[config.mk]
export PLATFORM = ihp-sg13g2
export DESIGN_NAME = serial_frame_validator
export DESIGN_NICKNAME = d
export VERILOG_FILES = /design/src/rtl/serial_frame_validator.sv
export SDC_FILE = /design/constraint.sdc
export NUM_CORES = 1
export LEC_CHECK = 0
export BUFFER_PORTS_ARGS = -buffer_cell sg13g2_buf_1
export CAP_MARGIN = 25
export CELL_PAD_IN_SITES_DETAIL_PLACEMENT = 0
export CELL_PAD_IN_SITES_GLOBAL_PLACEMENT = 1
export CORE_MARGIN = 22
export CORE_UTILIZATION = 30
export CTS_BUF_LIST = sg13g2_buf_16
export CTS_CLUSTER_DIAMETER = 200
export DETAILED_ROUTE_END_ITERATION = 16
export GPL_TIMING_DRIVEN = 0
export PLACE_DENSITY_LB_ADDON = 0.1
export SLEW_MARGIN = 5
export SYNTH_ARGS = -nofsm -noshare
export SYNTH_HDL_FRONTEND = slang
export SYNTH_SLANG_ARGS = --single-unit
[constraint.sdc]
create_clock -name i_clk -period 1.4 [get_ports i_clk]
set_input_delay 0.28 -clock i_clk [delete_from_list [all_inputs] [get_ports i_clk]]
set_output_delay 0.28 -clock i_clk [all_outputs]
set_load 0.01 [all_outputs]
[src/rtl/serial_frame_validator.sv]
// Receive-side checker for start/data/[parity]/stop serial frames sampled on BIT_EN strobes.
// Optional parity stage is built only when SFV_PARITY_EN is defined.
module serial_frame_validator #(
    parameter int unsigned DATA_W     = 9,
    parameter int unsigned STOP_BITS  = 1,
    parameter int unsigned CNT_W      = 16,
    parameter int unsigned PARITY_ODD = 0
) (
    input  logic              i_clk,
    input  logic              i_rst,
    input  logic              i_bit_en,
    input  logic              i_sdi,
    input  logic              i_clr_cnt,
    output logic [DATA_W-1:0] o_data_out,
    output logic              o_frame_valid,
    output logic              o_frame_err,
    output logic [1:0]        o_err_code,
    output logic              o_busy,
    output logic [CNT_W-1:0]  o_good_cnt,
    output logic [CNT_W-1:0]  o_err_cnt
);

    localparam int unsigned BitCntW = $clog2(DATA_W + 1);

`ifdef SFV_PARITY_EN
    typedef enum logic [1:0] {StIdle, StData, StParity, StStop} state_e;
`else
    typedef enum logic [1:0] {StIdle, StData, StStop} state_e;
`endif

    state_e              r_state, w_state_d;
    logic [DATA_W-1:0]   r_shreg, w_shreg_d;
    logic [BitCntW-1:0]  r_bit_cnt, w_bit_cnt_d;
    logic [1:0]          r_stop_cnt, w_stop_cnt_d;
    logic                r_stop_err, w_stop_err_d;
    logic                w_par_err_d;
    logic                w_done;
    logic                w_bad;

    logic [DATA_W-1:0]   r_data_out, w_data_out_d;
    logic                r_frame_valid, w_frame_valid_d;
    logic                r_frame_err, w_frame_err_d;
    logic [1:0]          r_err_code, w_err_code_d;
    logic [CNT_W-1:0]    r_good_cnt, w_good_cnt_d;
    logic [CNT_W-1:0]    r_err_cnt, w_err_cnt_d;

`ifdef SFV_PARITY_EN
    logic                r_par_err;
`else
    logic                w_unused_parity_odd;
    assign w_unused_parity_odd = 1'(PARITY_ODD);
`endif

    always_comb begin
        w_state_d    = r_state;
        w_shreg_d    = r_shreg;
        w_bit_cnt_d  = r_bit_cnt;
        w_stop_cnt_d = r_stop_cnt;
        w_stop_err_d = r_stop_err;
`ifdef SFV_PARITY_EN
        w_par_err_d  = r_par_err;
`else
        w_par_err_d  = 1'b0;
`endif
        w_done       = 1'b0;

        if (i_bit_en) begin
            unique case (r_state)
                StIdle: begin
                    if (!i_sdi) begin
                        w_state_d    = StData;
                        w_bit_cnt_d  = '0;
                        w_stop_cnt_d = '0;
                        w_stop_err_d = 1'b0;
                        w_par_err_d  = 1'b0;
                    end
                end
                StData: begin
                    w_shreg_d   = {r_shreg[DATA_W-2:0], i_sdi};
                    w_bit_cnt_d = r_bit_cnt + BitCntW'(1);
                    if (r_bit_cnt == BitCntW'(DATA_W - 1)) begin
`ifdef SFV_PARITY_EN
                        w_state_d = StParity;
`else
                        w_state_d = StStop;
`endif
                    end
                end
`ifdef SFV_PARITY_EN
                StParity: begin
                    w_par_err_d = i_sdi != ((^r_shreg) ^ 1'(PARITY_ODD));
                    w_state_d   = StStop;
                end
`endif
                StStop: begin
                    if (!i_sdi) begin
                        w_stop_err_d = 1'b1;
                    end
                    w_stop_cnt_d = r_stop_cnt + 2'd1;
                    if (r_stop_cnt == 2'(STOP_BITS - 1)) begin
                        w_state_d = StIdle;
                        w_done    = 1'b1;
                    end
                end
                default: w_state_d = StIdle;
            endcase
        end
    end

    // Completion uses the error flags including the bit sampled on this very edge.
    always_comb begin
        w_bad           = w_stop_err_d | w_par_err_d;
        w_frame_valid_d = w_done & ~w_bad;
        w_frame_err_d   = w_done & w_bad;
        w_data_out_d    = w_frame_valid_d ? r_shreg : r_data_out;
        w_err_code_d    = w_done ? {w_par_err_d, w_stop_err_d} : r_err_code;

        w_good_cnt_d = r_good_cnt;
        w_err_cnt_d  = r_err_cnt;
        if (i_clr_cnt) begin
            w_good_cnt_d = '0;
            w_err_cnt_d  = '0;
        end else begin
            if (w_frame_valid_d && (r_good_cnt != {CNT_W{1'b1}})) begin
                w_good_cnt_d = r_good_cnt + CNT_W'(1);
            end
            if (w_frame_err_d && (r_err_cnt != {CNT_W{1'b1}})) begin
                w_err_cnt_d = r_err_cnt + CNT_W'(1);
            end
        end
    end

    always_ff @(posedge i_clk) begin
        if (!i_rst) begin
            r_state       <= StIdle;
            r_shreg       <= '0;
            r_bit_cnt     <= '0;
            r_stop_cnt    <= '0;
            r_stop_err    <= 1'b0;
            r_data_out    <= '0;
            r_frame_valid <= 1'b0;
            r_frame_err   <= 1'b0;
            r_err_code    <= '0;
            r_good_cnt    <= '0;
            r_err_cnt     <= '0;
        end else begin
            r_state       <= w_state_d;
            r_shreg       <= w_shreg_d;
            r_bit_cnt     <= w_bit_cnt_d;
            r_stop_cnt    <= w_stop_cnt_d;
            r_stop_err    <= w_stop_err_d;
            r_data_out    <= w_data_out_d;
            r_frame_valid <= w_frame_valid_d;
            r_frame_err   <= w_frame_err_d;
            r_err_code    <= w_err_code_d;
            r_good_cnt    <= w_good_cnt_d;
            r_err_cnt     <= w_err_cnt_d;
        end
    end

`ifdef SFV_PARITY_EN
    always_ff @(posedge i_clk) begin
        if (!i_rst) begin
            r_par_err <= 1'b0;
        end else begin
            r_par_err <= w_par_err_d;
        end
    end
`endif

    assign o_data_out    = r_data_out;
    assign o_frame_valid = r_frame_valid;
    assign o_frame_err   = r_frame_err;
    assign o_err_code    = r_err_code;
    assign o_busy        = (r_state != StIdle);
    assign o_good_cnt    = r_good_cnt;
    assign o_err_cnt     = r_err_cnt;

endmodule
After elaboration in Yosys (flattened, before gate mapping)
Index checks and enable logic that the tools add are counted.
W data, S select, Z words.
- $add $sub $neg: 4
- muxes and demuxes: 15
- equal/unequal tests: 8
- reductions and logical operators: 12
- bitwise gates (word level): 4
- operators by type and width (kind ; number):
    $add A16 B1 Y16 const B ; 2
    $ne A16 B16 Y1 const B ; 2
    $mux W2 ; 4
    $pmux W4 S2 ; 1
    $mux W1 ; 6
    $ne A2 B2 Y1 const B ; 3
    $pmux W2 S3 ; 1
    $reduce_and A3 Y1 ; 2
    $reduce_bool A2 Y1 ; 3
    $add A4 B1 Y4 const B ; 1
    $eq A4 B4 Y1 const B ; 1
    $logic_not A2 Y1 ; 2
    $mux W4 ; 1
    $pmux W2 S2 ; 1
    $reduce_and A4 Y1 ; 1
    $add A2 B1 Y2 const B ; 1
    $and A1 B1 Y1 ; 2
    $eq A2 B1 Y1 const B ; 1
    $eq A2 B2 Y1 const B ; 1
    $logic_and A1 B1 Y1 ; 2
    $not A1 Y1 ; 2
    $pmux W1 S2 ; 1
    $reduce_and A2 Y1 ; 1
    $reduce_or A2 Y1 ; 1
- word-level logic and storage cells: 54
- input bits: 5
- output and inout port bits: 46
- flip-flop bits (word level): 62

Depth between registers and ports, before layout
Gate-level depths: netlist of the first run.
- depth in word-level cells: 6
- mapped depth: 8
- depth with buffers taken out: 5

Worst setup path before layout of the first run
OpenSTA, ideal clock, no wires.
- path type: in2reg
- start point: in i_bit_en
- end point: reg r_err_cnt[6], in the netlist o_err_cnt[6]
- data arrival time: 1.102 ns
- data required time: 1.274 ns
- buffers on the path: 3
- slack: 0.172 ns
- library setup time: 0.126 ns
- stages: 8
- cells stage by stage: nor2b_2 -> nand3b_1 -> buf_4 -> or3_1 -> buf_2 -> buf_2 -> or3_1 -> a21oi_1
- longest elaborated chain between the ends: 3
- elaborated cells between the ends (all ways): 4
- classes of those cells: mux: 2; bitwise: 1; reduce/logical: 1
- ends and longest elaborated chain (what ; line ; RTL):
    from (decl) ; 11 ; input logic i_bit_en,
    $mux W1 ; 67 ; if (i_bit_en) begin
    $and A1 B1 Y1 (*) ; 114 ; w_frame_err_d = w_done & w_bad;
    $logic_and A1 B1 Y1 (*) ; 127 ; if (w_frame_err_d && (r_err_cnt != {CNT_W{1'b1}})) begin
    to (signal assigned) ; 157 ; r_err_cnt <= w_err_cnt_d;
    to (decl) ; 45 ; logic [CNT_W-1:0] r_err_cnt, w_err_cnt_d;
Every way passes the cells marked *; elsewhere a longest branch is shown, timed or not.
A chain may end at the register's enable or synchronous reset.

Final worst setup path of the first run
- start point: reg r_state[1]
- end point: reg r_err_cnt[6], in the netlist o_err_cnt[6]
- longest elaborated chain between the ends: 5
- elaborated cells between the ends (all ways): 8
- classes of those cells: eq/ne: 1; mux: 4; bitwise: 1; reduce/logical: 2
- ends and longest elaborated chain (what ; line ; RTL):
    from (decl) ; 31 ; state_e r_state, w_state_d;
    from (signal assigned) ; 135 ; r_state <= StIdle;
    from (signal assigned) ; 147 ; r_state <= w_state_d;
    $eq A2 B2 Y1 / $logic_not A2 Y1 (equally long branches) ; 68 ; unique case (r_state)
    $pmux W1 S2 / $mux W1 (equally long branches) ; 68 ;
    $mux W1 ; 67 ;
    $and A1 B1 Y1 (*) ; 114 ;
    $logic_and A1 B1 Y1 (*) ; 127 ;
Marks and branches as above.

==> run metrics, run 1 <==
Die Wd=181 um; area share of xor/xnor cells in the synthesized design=0.0283; sequential share of the synthesized area=0.539; CP required=1480 ps; GRT Residual Overflow=0; Fin. Hold Viols=0; Setup crit end kind=flip-flop; commonest cells in the netlist=62 x dfrbpq_1, 33 x nor2_1, 31 x a21oi_1; crit path cell chain=nor2b_2, nand3b_1, buf_4, or3_1, buf_2, buf_2, buf_4, or3_1, a21oi_1; Setup CP Type=flip-flop to flip-flop; Startpoint Class=flip-flop; Sink Count=62; max_cap viols=0; Hold Path Origin=r_shreg[8]$_SDFFE_PN0P_; WHS Endpoint=r_shreg[8]$_SDFFE_PN0P_; Worst Hold Path Cells=2; Util after Layout=0.405; WHS=297 ps; number of I/O pins=51; Data arrival, critical path=1420 ps; Slew Viols, Final=0; relative slew slack=0.881; Reg2Reg Depth=9; Routed WL per cell=23.4 um; ys flop type=dfrbpq_1; CTS Hold Bufs=0; Vert. Die Dim=181 um; GRT Util Overall=0.0490; first-pass GRT wire length=18100 um; DR vias=around 2600; pwr/cell area=654 mW/mm2; # port buffers=49; post-synthesis mux area share=0.0386; H-tree lvl count=4; Power Total=4.93 mW; setup violators final=0; CTS root buffer=buf_16; Syn Inst Count=331; fin crit share=0.956; r2r endpoint=o_err_cnt[6]$_SDFFE_PP0P_; CTS tree=done; DRC=0; Max Clock Skew=7.91 ps; setup ws final=61.2 ps; Ys Warns=1; largest cells by area after synthesis=dfrbpq_1 54%, a21oi_1 5.0%, nor2_1 4.2%; flop2flop setup slack=60 ps; initial core utilization=0.303; slowest stage delay, CP=around 200 ps; Inst Count DP=roughly 450; mapped cell area=0.00564 mm2; core box area=between 0.015 and 0.02 mm2; final std cells w/o fill=489; top-count cell post-synth=dfrbpq_1; largest family of logic cells by synthesized area=simple AND/OR/NAND/NOR gates; violated checks=max-fanout violations; worst skew pair latency=210 ps; max-fanout violation count=1; Starting DRT DRC Count=138; largest net degree at the start of global routing=17; Die ar.=about 0.033 mm2; status=finished with violations; Min Clock Period, post-route=1340 ps; Synth-to-Final Area Change=33.6%; Peak VDD IR=11.3 mV; diode count=0; Max Fclk=747 MHz; Worst Tran Pin Value=roughly 300 ps; post-DP HPWL=8680 um; # rows=36; DRT Pass-1 Iters=4; Syn Area/Cell=between 15 and 20 um2; Worst Hold Class=flip-flop to flip-flop; CTS buffer count=17; Synth Register Bits=62; proportion of layout cells with a drive suffix above 1=0.0982; Synth area leader=dfrbpq_1; CP max stage cell=dfrbpq_2; drt total wl=11400 um; Compound-Gate Fraction of Synth Area=0.0911; RR Startpoint=r_state[1]$_SDFFE_PN0P_; Distinct cells, synth=30; RSZ-0062 raised after global routing=yes; RePlAce Congestion=roughly 0.50; initial antenna violation count=0; clk buf depth=2; nets=494; CP Max Fanout=8; Via density=5.39; register clock-pin slew on the reported worst setup and hold paths=20 ps; Lkg Pwr=723 nW; dpl ws=-323 ps; Simple-Gate Fraction of Synth Area=0.266; Synth top area share=0.539; vias in the first global route=2776; DRT antenna net count=0; Tap Count=0
[report_power, final]
part | switching (mW) | internal (mW) | total, mW
Combinational | 0.0744 | 0.0286 | 0.103
Clock | 0.652 | 1.75 | 2.40
Sequential | 0.00626 | 2.41 | 2.42
Total | 0.732 | 4.19 | 4.93
[area by class of cell]
| class | count | area (um2) |
|---|---|---|
| tie | 63 | 457 |
| timing repair buffer | 78 | 591 |
| sequential | 62 | 3050 |
| clock buffer | 17 | 771 |
| clock inverter | 2 | 10.9 |
| inverter | 12 | 65.3 |
| fill | 1193 | 11100 |
| multi-input combinational | 239 | 2450 |
| buffer | 16 | 136 |
[critical path: cells and delay by family (launching register included)]
family	cells	cell delay, ps
flops	1	200
compound gates	1	70
buf+inv	4	420
simple gates	4	520
[how the worst max path moves through the flow]
stage                               start                    endpoint  slack (ps)  depth (start not counted)
6_report          r_state[1]$_SDFFE_PN0P_   o_err_cnt[6]$_SDFFE_PP0P_          60                          9
5_1_grt        o_err_cnt[14]$_SDFFE_PP0P_   o_err_cnt[5]$_SDFFE_PP0P_         -20                          8
4_1_cts           r_state[1]$_SDFFE_PN0P_  o_err_cnt[12]$_SDFFE_PP0P_           1                          9
3_5_place_dp                     i_bit_en  o_good_cnt[9]$_SDFFE_PP0P_        -320                          9
3_3_place_gp                     i_bit_en  o_good_cnt[9]$_SDFFE_PP0P_        -190                          8
2_1_floorplan                    i_bit_en   o_err_cnt[6]$_SDFFE_PP0P_         170                          8
[per-stage QoR]
| stage | setup TNS [ps] | area (um2) |
|---|---|---|
| finish | 0 | 7530 |
| global route | -18.4 | 7530 |
| CTS | 0 | 7370 |
| detailed placement | -5900 | 6520 |
| global placement | -3000 | 6440 |
| floorplan | 0 | 6080 |
[kinds of logic after synthesis]
family	Yosys count
buffers and inverters	28
AO/OA/AOI/OAI	55
flip-flops	62
AND/OR/NAND/NOR	161
XOR/XNOR	11
other	2
multiplexers	12
[layout by cell type (no fill, tap or decap), drive strengths merged, types with 10 or more instances in the layout]
master,count
inv,14
nor4,10
nand2,23
nor3,14
a21oi,32
nor2,33
and2,14
o21ai,20
buf,111
tiehi,62
xnor2,11
dfrbpq,62
nand3,21
mux2,12
[what timing repair did]
item | 4_1_cts | 5_1_grt
endpoints found under the setup margin | 18 | 30
gates resized for setup | 9 | 14
setup buffers | 1 | 16
pin swaps | 0 | 7
[layer usage]
layer / up-vias / wire [um] / global-route usage / share of wire
Metal1: 1470 / - / - / -
Metal2: 1157 / 6020 / 0.116 / 0.53
Metal3: 7 / 5400 / 0.0830 / 0.47
Metal4: 0 / 21 / 0 / 0.0018
Metal5: - / 0 / 0 / 0
[flip-flops by register name, indices dropped and copies added, names as in the netlist]
name and cells:
r_state 2, o_err_code 1, o_data_out 9, r_shreg 9, o_frame_err 1, o_err_cnt 16
r_bit_cnt 4, r_stop_cnt 2, o_frame_valid 1, r_stop_err 1, o_good_cnt 16
Note: power is estimated with default switching activity, not from simulation.
==> inputs of run 2 (changes only) <==
--- a/config.mk
+++ b/config.mk
@@ -5,7 +5,7 @@
 export SDC_FILE = /design/constraint.sdc
 export NUM_CORES = 1
 export LEC_CHECK = 0
-export BUFFER_PORTS_ARGS = -buffer_cell sg13g2_buf_1
+export BUFFER_PORTS_ARGS = -buffer_cell sg13g2_buf_2
 export CAP_MARGIN = 25
 export CELL_PAD_IN_SITES_DETAIL_PLACEMENT = 0
 export CELL_PAD_IN_SITES_GLOBAL_PLACEMENT = 1
==> run metrics, run 2 (synthesized netlist as in run 1, its figures left out) <==
largest net degree at the start of global routing=17 (unchanged); WHS=283 ps (was 297 ps); Slew Viols, Final=0 (unchanged); Hold Path Origin=i_rst (was r_shreg[8]$_SDFFE_PN0P_); Synth-to-Final Area Change=35.4% (was 33.6%); setup violators final=0 (unchanged); flop2flop setup slack=120 ps (was 60 ps); Min Clock Period, post-route=1280 ps (was 1340 ps); register clock-pin slew on the reported worst setup and hold paths=20 ps (about the same); Reg2Reg Depth=8 (was 9); RePlAce Congestion=0.503 (unchanged); Vert. Die Dim=181 um (unchanged); Finished Cell Area=0.00763 mm2 (was 0.00753 mm2); CTS root buffer=buf_16 (unchanged); proportion of layout cells with a drive suffix above 1=0.198 (was 0.0982); Die Wd=181 um (unchanged); post-DP HPWL=8710 um (was 8680 um); Fin. Hold Viols=0 (unchanged); initial core utilization=0.303 (unchanged); DRT antenna net count=0 (unchanged); core box area=0.0186 mm2 (unchanged); worst skew pair latency=210 ps (about the same); CTS tree=done (unchanged); H-tree lvl count=4 (unchanged); # rows=36 (unchanged); Starting DRT DRC Count=85 (was 138); Worst Hold Path Cells=2 (unchanged); Setup CP Type=flip-flop to flip-flop (unchanged); DR vias=2629 (was 2634); CP Max Fanout=8 (unchanged); most frequent cells in the layout=62 x tiehi, 56 x buf_2, 53 x dfrbpq_1, 37 x buf_1, 33 x nor2_1 (was 81 x buf_1, 62 x tiehi, 55 x dfrbpq_1, 33 x nor2_1, 31 x a21oi_1); Via density=5.35 (was 5.39); Max Fclk=784 MHz (was 747 MHz); commonest non-fill, non-tap cell in the layout=tiehi (was buf_1); number of I/O pins=51 (unchanged); DRC=0 (unchanged); vias in the first global route=2748 (was 2776); pwr/cell area=648 mW/mm2 (was 654 mW/mm2); initial antenna violation count=0 (unchanged); Routed WL per cell=23.8 um (was 23.4 um); Peak VDD IR=7.32 mV (was 11.3 mV); first-pass GRT wire length=18400 um (was 18100 um); Power Total=4.94 mW (was 4.93 mW); Data arrival, critical path=1360 ps (was 1420 ps); CTS buffer count=17 (unchanged); GRT Util Overall=0.0500 (was 0.0490); max_cap viols=0 (unchanged); WHS Endpoint=o_err_code[0]$_SDFFE_PN0P_ (was r_shreg[8]$_SDFFE_PN0P_); diode count=0 (unchanged); Sink Count=62 (unchanged); r2r endpoint=o_good_cnt[6]$_SDFFE_PP0P_ (was o_err_cnt[6]$_SDFFE_PP0P_); Worst Hold Class=input port to flip-flop (was flip-flop to flip-flop); GRT Residual Overflow=0 (unchanged); placed cell area=0.00661 mm2 (was 0.00652 mm2); CP required=1490 ps (was 1480 ps); # port buffers=49 (unchanged); drt total wl=11700 um (was 11400 um); Setup crit end kind=flip-flop (unchanged); nets=496 (was 494); Tap Count=0 (unchanged); fin crit share=0.911 (was 0.956); max-fanout violation count=1 (unchanged); Startpoint Class=flip-flop (unchanged); violated checks=max-fanout violations (unchanged); Worst Tran Pin Value=281 ps (was 299 ps); RSZ-0062 raised after global routing=no (was yes); Max Clock Skew=10.7 ps (was 7.91 ps); relative slew slack=0.888 (was 0.881); Lkg Pwr=719 nW (was 723 nW); DRT Pass-1 Iters=4 (unchanged); Die ar.=0.0328 mm2 (unchanged); RR Startpoint=r_state[1]$_SDFFE_PN0P_ (unchanged); clk buf depth=2 (unchanged); status=finished with violations (unchanged)
-- run 2: cell count changes in the layout (fill, tap and decap cells not counted) --
| cell | delta |
|---|---|
| buf_1 | -44 |
| buf_2 | +47 |
| a21oi_2 | +1 |
| nand2_1 | +1 |
| or3_2 | +1 |
| or3_1 | -1 |
| a21oi_1 | -1 |
| dfrbpq_2 | +2 |
| dfrbpq_1 | -2 |
| nand2_2 | -1 |
| buf_4 | -1 |
-- run 2: worst max path at each step --
stage	from	endpoint	slack [ps]
6_report	r_state[1]$_SDFFE_PN0P_	o_good_cnt[6]$_SDFFE_PP0P_	120
5_1_grt	r_state[1]$_SDFFE_PN0P_	o_err_cnt[12]$_SDFFE_PP0P_	4
4_1_cts	r_state[1]$_SDFFE_PN0P_	o_err_cnt[12]$_SDFFE_PP0P_	2
3_5_place_dp	i_bit_en	o_good_cnt[9]$_SDFFE_PP0P_	-270
3_3_place_gp	i_bit_en	o_good_cnt[9]$_SDFFE_PP0P_	-150
2_1_floorplan	i_bit_en	o_err_cnt[6]$_SDFFE_PP0P_	170
-- run 2: repair_timing --
item / in CTS / in global routing
gates resized for setup: 7 / 17
setup buffers: 2 / 18
hold buffers: 0 / 0
pin swaps: 0 / 8
endpoints found under the setup margin: 21 / 26
-- run 2: power breakdown --
group	internal, mW	switching, mW
registers	2.41	0.00610
clock network	1.75	0.667
logic	0.0300	0.0755
-- run 2: final cells by class --
cell class	count	area (um2)
multi-input combinational	239	2450
inverter	12	65.3
clock inverter	2	10.9
timing repair buffer	81	699
fill	1187	11000
tie	63	457
sequential	62	3050
buffer	15	122
clock buffer	17	771
-- run 2: per-stage QoR --
step / setup TNS [ps] / instances / worst slack (ps) / util
final: 0 / 491 / 125 / 0.410
after global routing: 0 / 491 / 3.95 / 0.410
after CTS: 0 / 474 / 1.84 / 0.400
after detailed placement: -4010 / 453 / -273 / 0.355
after global placement: -1740 / 441 / -145 / 0.350
after floorplan: 0 / 392 / 172 / -
-- run 2: critical path: stages, from the launching register on --
cell,delay [ps]
dfrbpq_2,200
nor2b_2,130
nand4_1,120
buf_2,120
buf_1,100
buf_1,200
nor2_1,100
a21oi_1,80
nor3_1,90
-- run 2: routing by layer --
metal,vias to the layer above,track usage,routed length (um)
Metal4,0,0,25
Metal5,-,0,0
Metal2,1155,0.118,6190
Metal3,8,0.0856,5440
Metal1,1466,-,-
==> inputs of run 3 (changes only) <==
--- a/config.mk
+++ b/config.mk
@@ -10,11 +10,12 @@
 export CELL_PAD_IN_SITES_DETAIL_PLACEMENT = 0
 export CELL_PAD_IN_SITES_GLOBAL_PLACEMENT = 1
 export CORE_MARGIN = 22
-export CORE_UTILIZATION = 30
+export CORE_UTILIZATION = 45
 export CTS_BUF_LIST = sg13g2_buf_16
 export CTS_CLUSTER_DIAMETER = 200
 export DETAILED_ROUTE_END_ITERATION = 16
 export GPL_TIMING_DRIVEN = 0
+export HOLD_SLACK_MARGIN = 0.02
 export PLACE_DENSITY_LB_ADDON = 0.1
 export SLEW_MARGIN = 5
 export SYNTH_ARGS = -nofsm -noshare
==> run metrics, run 3 (synthesized netlist as in run 1, its figures left out) <==
status=finished with violations (unchanged); violated checks=max-fanout violations (unchanged); CP required=1490 ps (about the same); drt total wl=10600 um (was 11700 um); CTS tree=done (unchanged); DR vias=2620 (was 2629); CTS root buffer=buf_16 (unchanged); Die Wd=156 um (was 181 um); proportion of layout cells with a drive suffix above 1=0.183 (was 0.198); WL Metal2=5750 um (was 6190 um); Fin. Hold Viols=0 (unchanged); flop2flop setup slack=60 ps (was 120 ps); slowest stage delay, CP=220 ps (was 200 ps); RR Startpoint=r_state[1]$_SDFFE_PN0P_ (unchanged); Via density=5.44 (was 5.35); diode count=0 (unchanged); fin crit share=0.957 (was 0.911); first-pass GRT wire length=17000 um (was 18400 um); commonest non-fill, non-tap cell in the layout=tiehi (unchanged); r2r endpoint=o_good_cnt[13]$_SDFFE_PP0P_ (was o_good_cnt[6]$_SDFFE_PP0P_); RSZ-0062 raised after global routing=yes (was no); CTS Hold Bufs=0 (unchanged); post-DP HPWL=8130 um (was 8710 um); Max Clock Skew=5.07 ps (was 10.7 ps); Worst Hold Class=input port to flip-flop (unchanged); Min Clock Period, post-route=1340 ps (was 1280 ps); core box area=0.0123 mm2 (was 0.0186 mm2); Reg2Reg Depth=8 (unchanged); setup violators final=0 (unchanged); DRT antenna net count=0 (unchanged); max-fanout violation count=1 (unchanged); clk buf depth=2 (unchanged); Starting DRT DRC Count=127 (was 85); dpl ws=-237 ps (was -273 ps); DRT Pass-1 Iters=4 (unchanged); # rows=29 (was 36); RePlAce Congestion=0.497 (was 0.503); Routed WL per cell=21.9 um (was 23.8 um); Worst Tran Pin Value=342 ps (was 281 ps); Setup CP Type=flip-flop to flip-flop (unchanged); CTS buffer count=17 (unchanged); Metal3 wire len=4710 um (was 5440 um); Synth-to-Final Area Change=33.3% (was 35.4%); pwr/cell area=654 mW/mm2 (was 648 mW/mm2); Die ar.=0.0243 mm2 (was 0.0328 mm2); worst skew pair latency=210 ps (about the same); setup ws final=59.7 ps (was 125 ps); most frequent cells in the layout=62 x tiehi, 56 x buf_2, 56 x dfrbpq_1, 33 x nor2_1, 31 x a21oi_1 (was 62 x tiehi, 56 x buf_2, 53 x dfrbpq_1, 37 x buf_1, 33 x nor2_1); DRC=0 (unchanged); Hold Path Origin=i_rst (unchanged); Setup crit end kind=flip-flop (unchanged); buffers plus inverters on the worst setup path=3 (unchanged); number of I/O pins=51 (unchanged); Vert. Die Dim=156 um (was 181 um); Sink Count=62 (unchanged); nets=487 (was 496); CP max stage cell=nor4_1 (was dfrbpq_2); Lkg Pwr=341 nW (was 719 nW); relative slew slack=0.864 (was 0.888); number of cells on the critical path=8 (unchanged); H-tree lvl count=4 (unchanged); max_cap viols=0 (unchanged); Peak VDD IR=5.22 mV (was 7.32 mV); register clock-pin slew on the reported worst setup and hold paths=20 ps (about the same); CP Max Fanout=8 (unchanged); vias in the first global route=2689 (was 2748); # port buffers=49 (unchanged); Tap Count=0 (unchanged); setup tns final=0 ps (unchanged); Metal4 routed WL=107 um (was 25 um); Data arrival, critical path=1430 ps (was 1360 ps); Startpoint Class=flip-flop (unchanged); family with the most delay on the worst path=simple AND/OR/NAND/NOR gates (unchanged); WHS Endpoint=o_err_code[0]$_SDFFE_PN0P_ (unchanged); most used cell, CP=buf_2 (was buf_1); initial core utilization=0.460 (was 0.303); initial antenna violation count=0 (unchanged); Slew Viols, Final=0 (unchanged); Max Fclk=746 MHz (was 784 MHz); GRT Residual Overflow=0 (unchanged); largest net degree at the start of global routing=17 (unchanged); crit path cell chain=nor2b_2, nand4_1, buf_2, buf_2, buf_2, nor4_1, xnor2_1, nor2_1 (was nor2b_2, nand4_1, buf_2, buf_1, buf_1, nor2_1, a21oi_1, nor3_1); Worst Hold Path Cells=2 (unchanged); GRT Util Overall=0.0624 (was 0.0500)
[run 3: changes by cell type in the layout (fill, tap and decap cells not counted), moves of 2 or more]
cell,delta
buf_1,-8
dfrbpq_1,+3
dfrbpq_2,-3
nor4_1,+2
nor4_2,-2
[run 3: power breakdown]
group          internal [mW]  switching, mW
combinational         0.0296         0.0741
sequential              2.41        0.00608
clock                   1.75          0.640
total                   4.19          0.720
[run 3: layout make-up]
cell class / instances / area (um2)
flip-flops and latches: 62 / 3050
tie cells: 63 / 457
inverters: 12 / 65.3
repair buffers: 71 / 617
clock inverters: 2 / 10.9
fillers: 637 / 4740
plain buffers: 16 / 131
multi-input cells: 239 / 2420
clock buffers: 17 / 771
[run 3: per-layer routing]
layer | up-vias | share of wire | GRT usage
Metal2 | 1149 | 0.54 | 0.158
Metal5 | - | 0 | 0
Metal1 | 1445 | - | -
Metal3 | 26 | 0.45 | 0.0988
Metal4 | 0 | 0.010 | 0
[run 3: stage by stage]
stage	total power, mW	hold WS [ps]	instances	area (um2)	utilization
global placement	2.52	290	441	6520	0.532
floorplan	2.50	277	392	6080	-
CTS	4.94	254	473	7410	0.605
finish	4.91	271	482	7520	0.613
detailed placement	2.53	301	453	6610	0.539
global route	5.03	266	482	7520	0.613
[run 3: how the worst max path moves through the flow]
stage / start / endpoint / slack (ps)
floorplan: i_bit_en / o_err_cnt[6]$_SDFFE_PP0P_ / 170
CTS: r_state[1]$_SDFFE_PN0P_ / o_good_cnt[13]$_SDFFE_PP0P_ / -3
global route: r_state[1]$_SDFFE_PN0P_ / o_good_cnt[13]$_SDFFE_PP0P_ / -30
detailed placement: i_bit_en / o_good_cnt[13]$_SDFFE_PP0P_ / -240
global placement: i_bit_en / o_good_cnt[9]$_SDFFE_PP0P_ / -110
finish: r_state[1]$_SDFFE_PN0P_ / o_good_cnt[13]$_SDFFE_PP0P_ / 60
[run 3: repair_timing]
| action | 4_1_cts | 5_1_grt |
|---|---|---|
| pin swaps | 0 | 8 |
| endpoints found under the setup margin | 15 | 26 |
| resized for setup | 4 | 11 |
| setup buffers | 1 | 9 |
